--- src/rtl/encoder_arbiter.sv ---
// rtl/encoder_arbiter.sv - registered request-word encoder with fixed/round-robin arbitration
module encoder_arbiter #(
  parameter int                 N_IN         = 32,
  parameter int                 OUT_W        = $clog2(N_IN),
  parameter int                 MODE         = 0,
  parameter logic [OUT_W-1:0]   DEFAULT_CODE = {OUT_W{1'b1}},
  parameter int                 CNT_W        = 8
) (
  input  logic              clock,
  input  logic              clear,
  input  logic [N_IN-1:0]   req_in,
  input  logic              req_valid,
  output logic              req_ready,
  output logic [OUT_W-1:0]  code_out,
  output logic              code_valid,
  input  logic              code_ready,
  output logic              none_hit,
  output logic              multi_hit,
  output logic [CNT_W-1:0]  err_count
);

  localparam logic EMPTY = 1'b0;
  localparam logic FULL  = 1'b1;

  logic             state;
  logic [OUT_W-1:0] rr_ptr;
  logic             accept;
  logic             word_none;
  logic             word_multi;
  logic [OUT_W-1:0] low_code;
  logic [OUT_W-1:0] rr_code;
  logic [OUT_W-1:0] rr_next;
  logic [OUT_W-1:0] enc_code;

  assign code_valid = (state == FULL);
  assign req_ready  = !code_valid || code_ready;
  assign accept     = req_valid && req_ready;

  // Classify the incoming word: clearing the lowest set bit leaves something iff >=2 bits are set.
  always_comb begin
    word_none  = (req_in == '0);
    word_multi = |(req_in & (req_in - 1'b1));
  end

  // Lowest set index; scanning downward lets the lowest match overwrite higher ones.
  always_comb begin
    low_code = '0;
    for (int i = N_IN - 1; i >= 0; i--) begin
      if (req_in[i]) low_code = OUT_W'(i);
    end
  end

  // Round-robin search: first set bit at or after rr_ptr, wrapping past N_IN-1 back to 0.
  always_comb begin
    logic [OUT_W:0]   sum;
    logic [OUT_W-1:0] idx;
    logic             found;
    rr_code = '0;
    found   = 1'b0;
    sum     = '0;
    idx     = '0;
    for (int j = 0; j < N_IN; j++) begin
      sum = {1'b0, rr_ptr} + (OUT_W+1)'(j);
      if (sum >= (OUT_W+1)'(N_IN)) sum = sum - (OUT_W+1)'(N_IN);
      idx = sum[OUT_W-1:0];
      if (!found && req_in[idx]) begin
        rr_code = idx;
        found   = 1'b1;
      end
    end
  end

  // Pointer moves to just past the granted index, wrapping at N_IN.
  always_comb begin
    logic [OUT_W:0] nx;
    nx      = {1'b0, rr_code} + 1'b1;
    rr_next = (nx == (OUT_W+1)'(N_IN)) ? '0 : nx[OUT_W-1:0];
  end

  // Select the code to capture: default for empty words, arbitration result for multi-bit words.
  always_comb begin
    if (word_none)                     enc_code = DEFAULT_CODE;
    else if (word_multi && MODE == 1)  enc_code = rr_code;
    else                               enc_code = low_code;
  end

  // Output stage: capture on accept, drain on downstream consume, hold otherwise.
  always_ff @(posedge clock) begin
    if (!clear) begin
      state     <= EMPTY;
      code_out  <= DEFAULT_CODE;
      none_hit  <= 1'b0;
      multi_hit <= 1'b0;
    end else if (accept) begin
      state     <= FULL;
      code_out  <= enc_code;
      none_hit  <= word_none;
      multi_hit <= word_multi;
    end else if (code_valid && code_ready) begin
      state     <= EMPTY;
    end
  end

  // Round-robin pointer only advances when arbitration actually resolved a conflict.
  always_ff @(posedge clock) begin
    if (!clear) begin
      rr_ptr <= '0;
    end else if (MODE == 1 && accept && word_multi) begin
      rr_ptr <= rr_next;
    end
  end

  // Saturating count of accepted malformed (zero or multi-bit) words.
  always_ff @(posedge clock) begin
    if (!clear) begin
      err_count <= '0;
    end else if (accept && (word_none || word_multi) && err_count != {CNT_W{1'b1}}) begin
      err_count <= err_count + 1'b1;
    end
  end

endmodule
--- config.mk ---
export PLATFORM = asap7
export DESIGN_NAME = encoder_arbiter
export DESIGN_NICKNAME = d
export VERILOG_FILES = /design/src/rtl/encoder_arbiter.sv
export SDC_FILE = /design/constraint.sdc
export NUM_CORES = 1
export LEC_CHECK = 0
export BUFFER_PORTS_ARGS = -buffer_cell BUFx2_ASAP7_75t_R
export CAP_MARGIN = 15
export CELL_PAD_IN_SITES_DETAIL_PLACEMENT = 1
export CELL_PAD_IN_SITES_GLOBAL_PLACEMENT = 2
export CORE_AREA = 1 1 11.9 7.8
export CORNER = BC
export DETAILED_ROUTE_END_ITERATION = 12
export DIE_AREA = 0 0 12.9 8.8
export PLACE_DENSITY_LB_ADDON = 0.1
export REMOVE_ABC_BUFFERS = 1
export SKIP_LAST_GASP = 1
export SLEW_MARGIN = 20
export SYNTH_ARGS = -nofsm -noshare
export SYNTH_HDL_FRONTEND = slang
export SYNTH_SLANG_ARGS = --single-unit
--- constraint.sdc ---
# times in ps, capacitances in fF
create_clock -name clock -period 710 [get_ports clock]
set_input_delay 106.5 -clock clock [delete_from_list [all_inputs] [get_ports clock]]
set_output_delay 106.5 -clock clock [all_outputs]
set_load 5 [all_outputs]
==> results of run 1 <==
## cell families after synthesis
family	share of synthesized area
and+or+nand+nor	0.3760
buffers and inverters	0.1057
adders and majority gates	0.01730
AOI/OAI and AO/OA	0.2889
xor gates and xnor gates	0.007047
DFF	0.2050
## report_power, final
part	switching [mW]	internal, mW	total [mW]
Sequential	0.00129	0.0358	0.0371
Clock	0.0112	0.0135	0.0248
Combinational	0.0174	0.0147	0.0321
## flip-flops by register name, indices dropped and copies added, names as in the netlist
name	flops
code_out	5
err_count	8
none_hit	1
multi_hit	1
code_valid	1
## path summary, 6_finish.rpt
kind,startpoint,end,slack [ps],cells after the start
setup reg to reg,code_valid,err_count[2],462,7
setup / recovery,req_in[4],err_count[2],343,9
hold reg to reg,err_count[7],err_count[7],48,2
hold / removal,err_count[7],err_count[7],48,2
## stage by stage
stage / area [sq um] / hold WS, ps / power (mW)
after floorplan: 22.02 / 41.34 / 0.05734
after global placement: 27.21 / 47.31 / 0.07051
after detailed placement: 27.21 / 47.73 / 0.07040
after CTS: 27.63 / 48.06 / 0.09458
after global routing: 27.63 / 50.18 / 0.09709
final: 27.63 / 47.81 / 0.09390
## worst max-delay path, stage by stage
cell	delay (ps)
BUFx2	18
OR4x1	38
OR3x1	47
OR4x1	42
AO22x1	23
OR5x1	35
OA211x2	40
NAND3x2	20
AND3x2	22
## synthesized netlist by cell type
library cell  number  area (sq um)
AND2x2             6        0.5249
AND3x1             2        0.1750
AND3x2             1        0.1021
AND4x1             2        0.2041
AO21x1            21         1.837
AO221x1            4        0.5832
AO222x2            2        0.3499
AO22x1             3        0.3937
AO32x1             2        0.2333
AOI21x1            6        0.6998
BUFx2              7        0.5103
BUFx3              1       0.08748
BUFx6f             1        0.1458
DFFHQNx1          16         4.666
INVx1             38         1.662
MAJx2              3        0.3937
NAND2x1            4        0.3499
NAND3x2            1        0.2916
NOR2x1            13         1.137
NOR3x1             1        0.1604
OA211x2            5        0.5832
OA21x2            10         1.021
OA22x2             3        0.4374
OA31x2             2        0.4374
OR2x2             19         1.662
OR3x1             17         1.487
OR4x1             15         1.531
OR5x1              8        0.9331
XNOR2x2            1        0.1604
## metal layers
metal | up-vias | wire length (um) | GRT usage
M6 | 0 | 0 | 0
M2 | 1128 | 308 | 0.1835
M1 | 859 | - | -
M3 | 91 | 212 | 0.09126
M7 | - | 0 | 0
M4 | 23 | 52 | 0.02130
M5 | 0 | 29 | 0.02043
## layout make-up
class                   instances  area (sq um)
fillers                       493         42.70
multi-input cells             151         15.69
repair buffers                 52         3.791
inverters                      38         1.662
flip-flops and latches         16         4.666
clock buffers                   4        0.4228
well taps                      48         1.400
==> metrics.cfg, run 1 <==
[outcome]
status = finished clean

[pwr]
power.leakage_nw = 16.54
power_density_nw_per_um2 = 3399
peakVddDrop_uv = 1227

[min_path]
hold_path_class = register to register

[clocking]
postCtsSetupRepairBufs = 0
cts_resized = 0
cts_buffer_depth = 2
cts-buffers-inserted = 3
insertion_delay_ps = 38
cts_tree = built
clk_pin_slew_ps = 15
htree_levels = 1
cts.sinks = 16
root_buffer = BUFx4
cts-hold-fix-buffers = 0

[global_route]
grt_pass1_wl_um = 943
overflow = 0
grtUsageTotal = 0.06414
grt_max_degree = 14
first_global_vias = 1985

[worst_setup_path]
endpoint_kind = register
crit_path_max_fanout = 12
startpoint_type = input pin
path_class = input pin to register
crit_required_ps = 740
arrival_ps = 397

[route]
wl_per_cell_um = 1.948
via_per_inst = 6.799
drc = 0
drt_iter0_markers = 28
drtPass1Iterations = 3
wirelength_um = 602
ant_nets = 0
vias = 2101

[timing]
fmax_ghz = 2.728
fin_crit_sh = 0.5163
setup-tns-final_ps = 0
fin_skew_ps = 1.393
fin_ws_ps = 343.4
finalSetupViolCount = 0
tightest_slew_ps = 71.78
max_slew_margin = 0.7757
finalHoldViolations = 0
period_needed_ps = 366.6
final_max_slew_viol_count = 0
grt_setup_unrepaired = no

[synth]
avgSynthCellArea_sq_um = 0.1064
netlist_area_sq_um = 22.76
synth-seq-cells = 16
synthesis.instances = 214
yosysSeqAreaShare = 0.2050
yosys_warnings = 1
synth_cell_type_count = 29

[finish]
fin_cells = 309
n_antenna_cell = 0
finalNetCount = 298
final_common_cell = BUFx2
drive_gt1_frac = 0.4176
area_growth_pct = 21.40
layout_common_cells = BUFx2, INVx1, AO21x1, OR2x2, OR3x1
postLayoutCoreUtil = 0.3928

[place]
dp.cells = 305
gp_congestion = 0.5442
portBuffers = 52
hpwlAfterDp_um = 502.8
dp_slack_ps = 298.8

[floorplanning]
io_pins = 53
fp-row-count = 24
core_area_sq_um = 70.33
die_h_um = 8.800
initial_core_util = 0.3236
die_w_um = 12.90
die-area_sq_um = 113.5

[job]
cap_violations = 0

Note: power is estimated with default switching activity, not from simulation.
==> inputs of run 2 (changes only) <==
--- a/config.mk
+++ b/config.mk
@@ -5,14 +5,15 @@
 export SDC_FILE = /design/constraint.sdc
 export NUM_CORES = 1
 export LEC_CHECK = 0
+export ABC_AREA = 1
 export BUFFER_PORTS_ARGS = -buffer_cell BUFx2_ASAP7_75t_R
 export CAP_MARGIN = 15
 export CELL_PAD_IN_SITES_DETAIL_PLACEMENT = 1
 export CELL_PAD_IN_SITES_GLOBAL_PLACEMENT = 2
-export CORE_AREA = 1 1 11.9 7.8
+export CORE_AREA = 1 1 12.7 8.3
 export CORNER = BC
 export DETAILED_ROUTE_END_ITERATION = 12
-export DIE_AREA = 0 0 12.9 8.8
+export DIE_AREA = 0 0 13.7 9.3
 export PLACE_DENSITY_LB_ADDON = 0.1
 export REMOVE_ABC_BUFFERS = 1
 export SKIP_LAST_GASP = 1
==> constraint.sdc (replaced) <==
# times in ps, capacitances in fF
create_clock -name clock -period 340 [get_ports clock]
set_input_delay 51 -clock clock [delete_from_list [all_inputs] [get_ports clock]]
set_output_delay 51 -clock clock [all_outputs]
set_load 5 [all_outputs]
==> metrics.cfg, run 2 <==
[route]
m2_length_um = 328  ; +6.5%
dr_wl_m3_um = 204  ; -3.8%
m4_length_um = 38  ; -27%
drc = 0  ; unchanged
drtPass1Iterations = 2  ; -1
via_per_inst = 5.946  ; -13%
ant_nets = 0  ; unchanged
drt_iter0_markers = 22  ; -21%
top_layer = M5
wl_per_cell_um = 1.651  ; -15%
vias = 2111  ; +0.48%
wirelength_um = 586  ; -2.7%

[finish]
fin_cells = 355  ; +15%
fillerInstances = 566  ; +15%
final_common_cell = INVx1
n_antenna_cell = 0  ; unchanged
area_growth_pct = 22.26
finalNetCount = 341  ; +14%
drive_gt1_frac = 0.3696  ; -0.04799
multi_input_area_sq_um = 17.96  ; +14%
largest_register_ffs = 8  ; unchanged
layout_common_cells = INVx1, BUFx2, NOR2x1, AO21x1, AOI21x1
postLayoutCoreUtil = 0.3834  ; -0.009459
largest-register = err_count
seq_area_sq_um = 4.666  ; unchanged
top_regs = err_count x8, code_out x5

[clocking]
cts-buffers-inserted = 3  ; unchanged
postCtsSetupRepairBufs = 0  ; unchanged
htree_levels = 1  ; unchanged
cts_resized = 0  ; unchanged
clk_pin_slew_ps = 14  ; about the same
cts.sinks = 16  ; unchanged
cts-hold-fix-buffers = 0  ; unchanged
insertion_delay_ps = 37  ; about the same
root_buffer = BUFx4
cts_tree = built
cts_buffer_depth = 2  ; unchanged

[synth]
ys_top_cells_by_area = DFFHQNx1, INVx1, AOI21x1
synth_top_area_frac = 0.1817  ; -0.02328
synth_flop_cell = DFFHQNx1
netlist_area_sq_um = 25.68  ; +13%
yosysSeqAreaShare = 0.1817  ; -0.02328
synthesis.instances = 248  ; +16%
yosysTopAreaCell = DFFHQNx1
synth_cell_type_count = 29  ; unchanged
avgSynthCellArea_sq_um = 0.1035  ; -2.7%
yosysMostFrequentCell = INVx1
synth_commonest_cells = INVx1, NOR2x1, AO21x1, AOI21x1
async_flop_share = 0  ; unchanged
synth-seq-cells = 16  ; unchanged
yosys_warnings = 1  ; unchanged

[pwr]
power_density_nw_per_um2 = 6149  ; +81%
combPwrFrac = 0.379  ; +0.037
pwr-share-clk = 0.223  ; -0.041
p_sw_uw = 67.05  ; +120%
intPower_uw = 125.9  ; +97%
total_power_uw = 193.0  ; +110%
peakVddDrop_uv = 1676  ; +37%
swShare = 0.3474  ; +0.02901
power.leakage_nw = 18.60  ; +12%
seqPwrFrac = 0.399  ; +0.004

[global_route]
first_global_vias = 2068  ; +4.2%
grt_pass1_wl_um = 953  ; +1.1%
overflow = 0  ; unchanged
grtUsageTotal = 0.05620  ; -0.007945
grt_max_degree = 13  ; -1

[timing]
max_slew_margin = 0.7266  ; -0.04905
finalHoldViolations = 0  ; unchanged
final_max_slew_viol_count = 0  ; unchanged
fmax_ghz = 3.452
period_needed_ps = 289.7
tightest_slew_ps = 87.48  ; +15.70 ps
finalSetupViolCount = 0  ; unchanged
grt_setup_unrepaired = no
setup-tns-final_ps = 0  ; unchanged
fin_skew_ps = 1.385  ; -0.008650 ps
fin_crit_sh = 0.8521

[place]
dp.cells = 352  ; +15%
hpwlAfterDp_um = 516.8  ; +2.8%
portBuffers = 52  ; unchanged
gp_congestion = 0.5374  ; -1.2%

[job]
cap_violations = 0  ; unchanged

[worst_setup_path]
endpoint_kind = register
path_class = input pin to register
r2r-end = err_count[0]
r2r_cells = 11  ; +4
rr_startpoint = err_count[0]
crit_required_ps = 365  ; -376 ps
arrival_ps = 314  ; -83 ps
crit_path_max_fanout = 9  ; -3
r2r_setup_slack_ps = 75  ; -387 ps
startpoint_type = input pin

[floorplanning]
io_pins = 53  ; unchanged
die_h_um = 9.300  ; +5.7%
die-area_sq_um = 127.4  ; +12%
fp-row-count = 26  ; +8.3%
die_w_um = 13.70  ; +6.2%
core_area_sq_um = 81.88  ; +16%
initial_core_util = 0.3136  ; -0.01002

[min_path]
hold_depth = 2  ; unchanged
hold_path_class = input pin to register
hold_end = code_valid
min_from = req_valid

[outcome]
status = finished clean

## run 2: changes by cell type after synthesis, sizes merged, moves of 14 or more
cell   delta
OR3      -16
NOR2     +14
OAI21    +15
AND3     +14
INV      +25
OR2      -17
## run 2: cell type report
type                    instances  share of cell area
multi-input cells             166              0.5722
flip-flops and latches         16              0.1486
repair buffers                 55              0.1310
inverters                      63             0.09011
well taps                      52             0.04830
clock buffers                   3            0.009754
## run 2: logic make-up (layout without fill, tap and decap cells)
kind of cell	Yosys count	in the layout	synth area share
compound gates	66	66	0.2828
xor+xnor	7	7	0.04373
fa+ha+maj	1	1	0.005111
buf+inv	66	121	0.1187
flops	16	16	0.1817
simple gates	92	92	0.3680
## run 2: metal layers
layer	vias up	track usage
M1	905	-
M2	1108	0.1589
M3	77	0.08198
M4	21	0.02167
M5	0	0.01229
M6	0	0
M7	-	0
## run 2: power by group through the flow
stage / clock [mW] / sequential, mW / combinational [mW]
4_1_cts: 0.0444 / 0.0770 / 0.0737
2_1_floorplan: 0 / 0.0790 / 0.0485
5_1_grt: 0.0468 / 0.0770 / 0.0766
3_3_place_gp: 0 / 0.0793 / 0.0737
6_report: 0.0430 / 0.0770 / 0.0731
3_5_place_dp: 0 / 0.0792 / 0.0734
## run 2: worst max path at each step
stage,start,endpoint,depth (start not counted)
3_3_place_gp,req_in[8],err_count[5],15
6_report,req_in[1],err_count[7],18
5_1_grt,req_in[1],err_count[6],16
2_1_floorplan,req_in[10],err_count[0],15
4_1_cts,req_in[1],err_count[1],18
3_5_place_dp,req_in[1],err_count[7],16
## run 2: through the flow
stage | instance area [sq um] | setup slack, ps | hold WS (ps)
after floorplan | 25.46 | 33.83 | 49.95
after detailed placement | 31.08 | 6.557 | 51.79
final | 31.39 | 50.30 | 29.78
after global placement | 31.08 | 8.282 | 52.31
after global routing | 31.39 | 42.76 | 29.03
after CTS | 31.39 | 52.77 | 29.44
## run 2: worst max-delay path, cell delays in order
cell and delay, ps:
BUFx2 16, NOR2x2 10, INVx2 8, NOR2x2 13, AND2x4 19, AND3x1 22, AND2x4 18, NOR2x1 8
INVx1 8, AND3x1 17, OA21x2 17, AND4x1 26, NAND3x1 9, OR2x2 20, OAI21x1 11, BUFx6f 18
NAND2x1 10, AOI21x1 8
==> inputs of run 3 (changes only) <==
--- a/config.mk
+++ b/config.mk
@@ -10,10 +10,10 @@
 export CAP_MARGIN = 15
 export CELL_PAD_IN_SITES_DETAIL_PLACEMENT = 1
 export CELL_PAD_IN_SITES_GLOBAL_PLACEMENT = 2
-export CORE_AREA = 1 1 12.7 8.3
+export CORE_AREA = 3 3 14.7 10.3
 export CORNER = BC
 export DETAILED_ROUTE_END_ITERATION = 12
-export DIE_AREA = 0 0 13.7 9.3
+export DIE_AREA = 0 0 17.7 13.3
 export PLACE_DENSITY_LB_ADDON = 0.1
 export REMOVE_ABC_BUFFERS = 1
 export SKIP_LAST_GASP = 1
==> metrics.cfg, run 3 (synthesis results as in run 2) <==
[outcome]
status = finished clean

[job]
cap_violations = 0  ; unchanged

[finish]
largest_register_ffs = 8  ; unchanged
layout_common_cells = INVx1, BUFx2, NOR2x1, AO21x1, AOI21x1
multi_input_area_sq_um = 17.96  ; unchanged
area_growth_pct = 23.06
fin_cells = 358  ; +0.85%
top_regs = err_count x8, code_out x5
largest-register = err_count
drive_gt1_frac = 0.3758  ; +0.006180
final_common_cell = INVx1
seq_area_sq_um = 4.666  ; unchanged
finalNetCount = 344  ; +0.88%
n_antenna_cell = 0  ; unchanged
postLayoutCoreUtil = 0.3859  ; +0.002493
fillerInstances = 584  ; +3.2%

[timing]
fin_hold_ws_ps = 28.67  ; -1.109 ps
period_needed_ps = 292.1  ; +2.436 ps
tightest_slew_ps = 85.79  ; -1.687 ps
final_max_slew_viol_count = 0  ; unchanged
fmax_ghz = 3.423  ; -0.83%
finalSetupViolCount = 0  ; unchanged
setup-tns-final_ps = 0  ; unchanged
fin_skew_ps = 1.891  ; +0.5058 ps
fin_crit_sh = 0.8592  ; +0.007164
fin_ws_ps = 47.86  ; -2.436 ps
grt_setup_unrepaired = no
max_slew_margin = 0.7319  ; +0.005273
finalHoldViolations = 0  ; unchanged

[route]
drt_iter0_markers = 27  ; +23%
drtPass1Iterations = 3  ; +1
vias = 2106  ; -0.24%
wl_per_cell_um = 1.925  ; +17%
ant_nets = 0  ; unchanged
via_per_inst = 5.883  ; -1.1%
drc = 0  ; unchanged
wirelength_um = 689  ; +18%

[clocking]
postCtsSetupRepairBufs = 0  ; unchanged
cts-buffers-inserted = 3  ; unchanged
cts_buffer_depth = 2  ; unchanged
insertion_delay_ps = 38  ; about the same
cts_resized = 0  ; unchanged
clk_pin_slew_ps = 15  ; about the same
cts.sinks = 16  ; unchanged
cts_tree = built
root_buffer = BUFx4
cts-hold-fix-buffers = 0  ; unchanged
htree_levels = 1  ; unchanged

[pwr]
power_density_nw_per_um2 = 6155  ; +0.10%
peakVddDrop_uv = 1188  ; -29%
power.leakage_nw = 18.75  ; +0.80%

[floorplanning]
die_w_um = 17.70  ; +29%
io_pins = 53  ; unchanged
die-area_sq_um = 235.4  ; +85%
core_area_sq_um = 81.88  ; unchanged
initial_core_util = 0.3136  ; unchanged
die_h_um = 13.30  ; +43%
fp-row-count = 26  ; unchanged

[place]
hpwlAfterDp_um = 620.6  ; +20%
dp.cells = 355  ; +0.85%
gp_congestion = 0.5248  ; -2.3%
dp_slack_ps = 8.573  ; +2.017 ps
portBuffers = 52  ; unchanged

[global_route]
grt_max_degree = 13  ; unchanged
grt_pass1_wl_um = 1075  ; +13%
overflow = 0  ; unchanged
first_global_vias = 2138  ; +3.4%
grtUsageTotal = 0.03568  ; -0.02052

[min_path]
hold_depth = 2  ; unchanged
hold_path_class = input pin to register

[worst_setup_path]
slowest_stage = AND4x1
arrival_ps = 317  ; +3 ps
crit_path_max_fanout = 8  ; -1
crit_required_ps = 365  ; about the same
path_cells = BUFx2 -> NOR2x2 -> AND2x2 -> AND2x4 -> AND3x1 -> AND2x4 -> NOR2x1 -> INVx1 -> AND3x1 -> OA21x2 -> AND4x1 -> NAND3x1 -> OR2x2 -> OAI21x1 -> BUFx3 -> NAND2x1 -> AOI21x1
r2r_cells = 12  ; +1
endpoint_kind = register
startpoint_type = input pin
cp_slowest_stage_delay_ps = 25  ; about the same
path_class = input pin to register

-- run 3: layer usage --
| metal | GRT usage | vias to the layer above | wire length, um |
|---|---|---|---|
| M7 | 0 | - | 0 |
| M6 | 0 | 0 | 0 |
| M5 | 0.01160 | 0 | 31 |
| M4 | 0.02149 | 27 | 76 |
| M3 | 0.05906 | 74 | 261 |
| M2 | 0.08265 | 1094 | 320 |
| M1 | - | 911 | - |
-- run 3: stage by stage --
stage	cell area (sq um)	total power, mW
floorplan	25.46	0.1275
global placement	31.29	0.1540
detailed placement	31.29	0.1539
CTS	31.59	0.1964
global route	31.59	0.2018
finish	31.59	0.1945
-- run 3: cell type report --
class / count / share of cell area
inverter: 63 / 0.08952
clock buffer: 3 / 0.009691
multi-input combinational: 166 / 0.5685
timing repair buffer: 58 / 0.1366
tap: 52 / 0.04799
sequential: 16 / 0.1477
-- run 3: path summary, 6_finish.rpt --
kind	from	to	slack, ps
setup / recovery	req_in[5]	err_count[3]	48
hold / removal	req_valid	code_valid	29
setup reg to reg	err_count[0]	err_count[0]	86
hold reg to reg	code_out[0]	code_out[0]	52
-- run 3: where the power goes --
part	switching, mW	total, mW	internal [mW]	leakage [nW]
clock network	0.0225	0.0438	0.0212	0.228
logic	0.0429	0.0737	0.0308	16.0
registers	0.00257	0.0770	0.0744	2.50
-- run 3: critical path, delay by kind of cell --
kind                   cells  cell delay (ps)
AOI/OAI and AO/OA          3               37
and+or+nand+nor           11              178
buffers and inverters      3               47
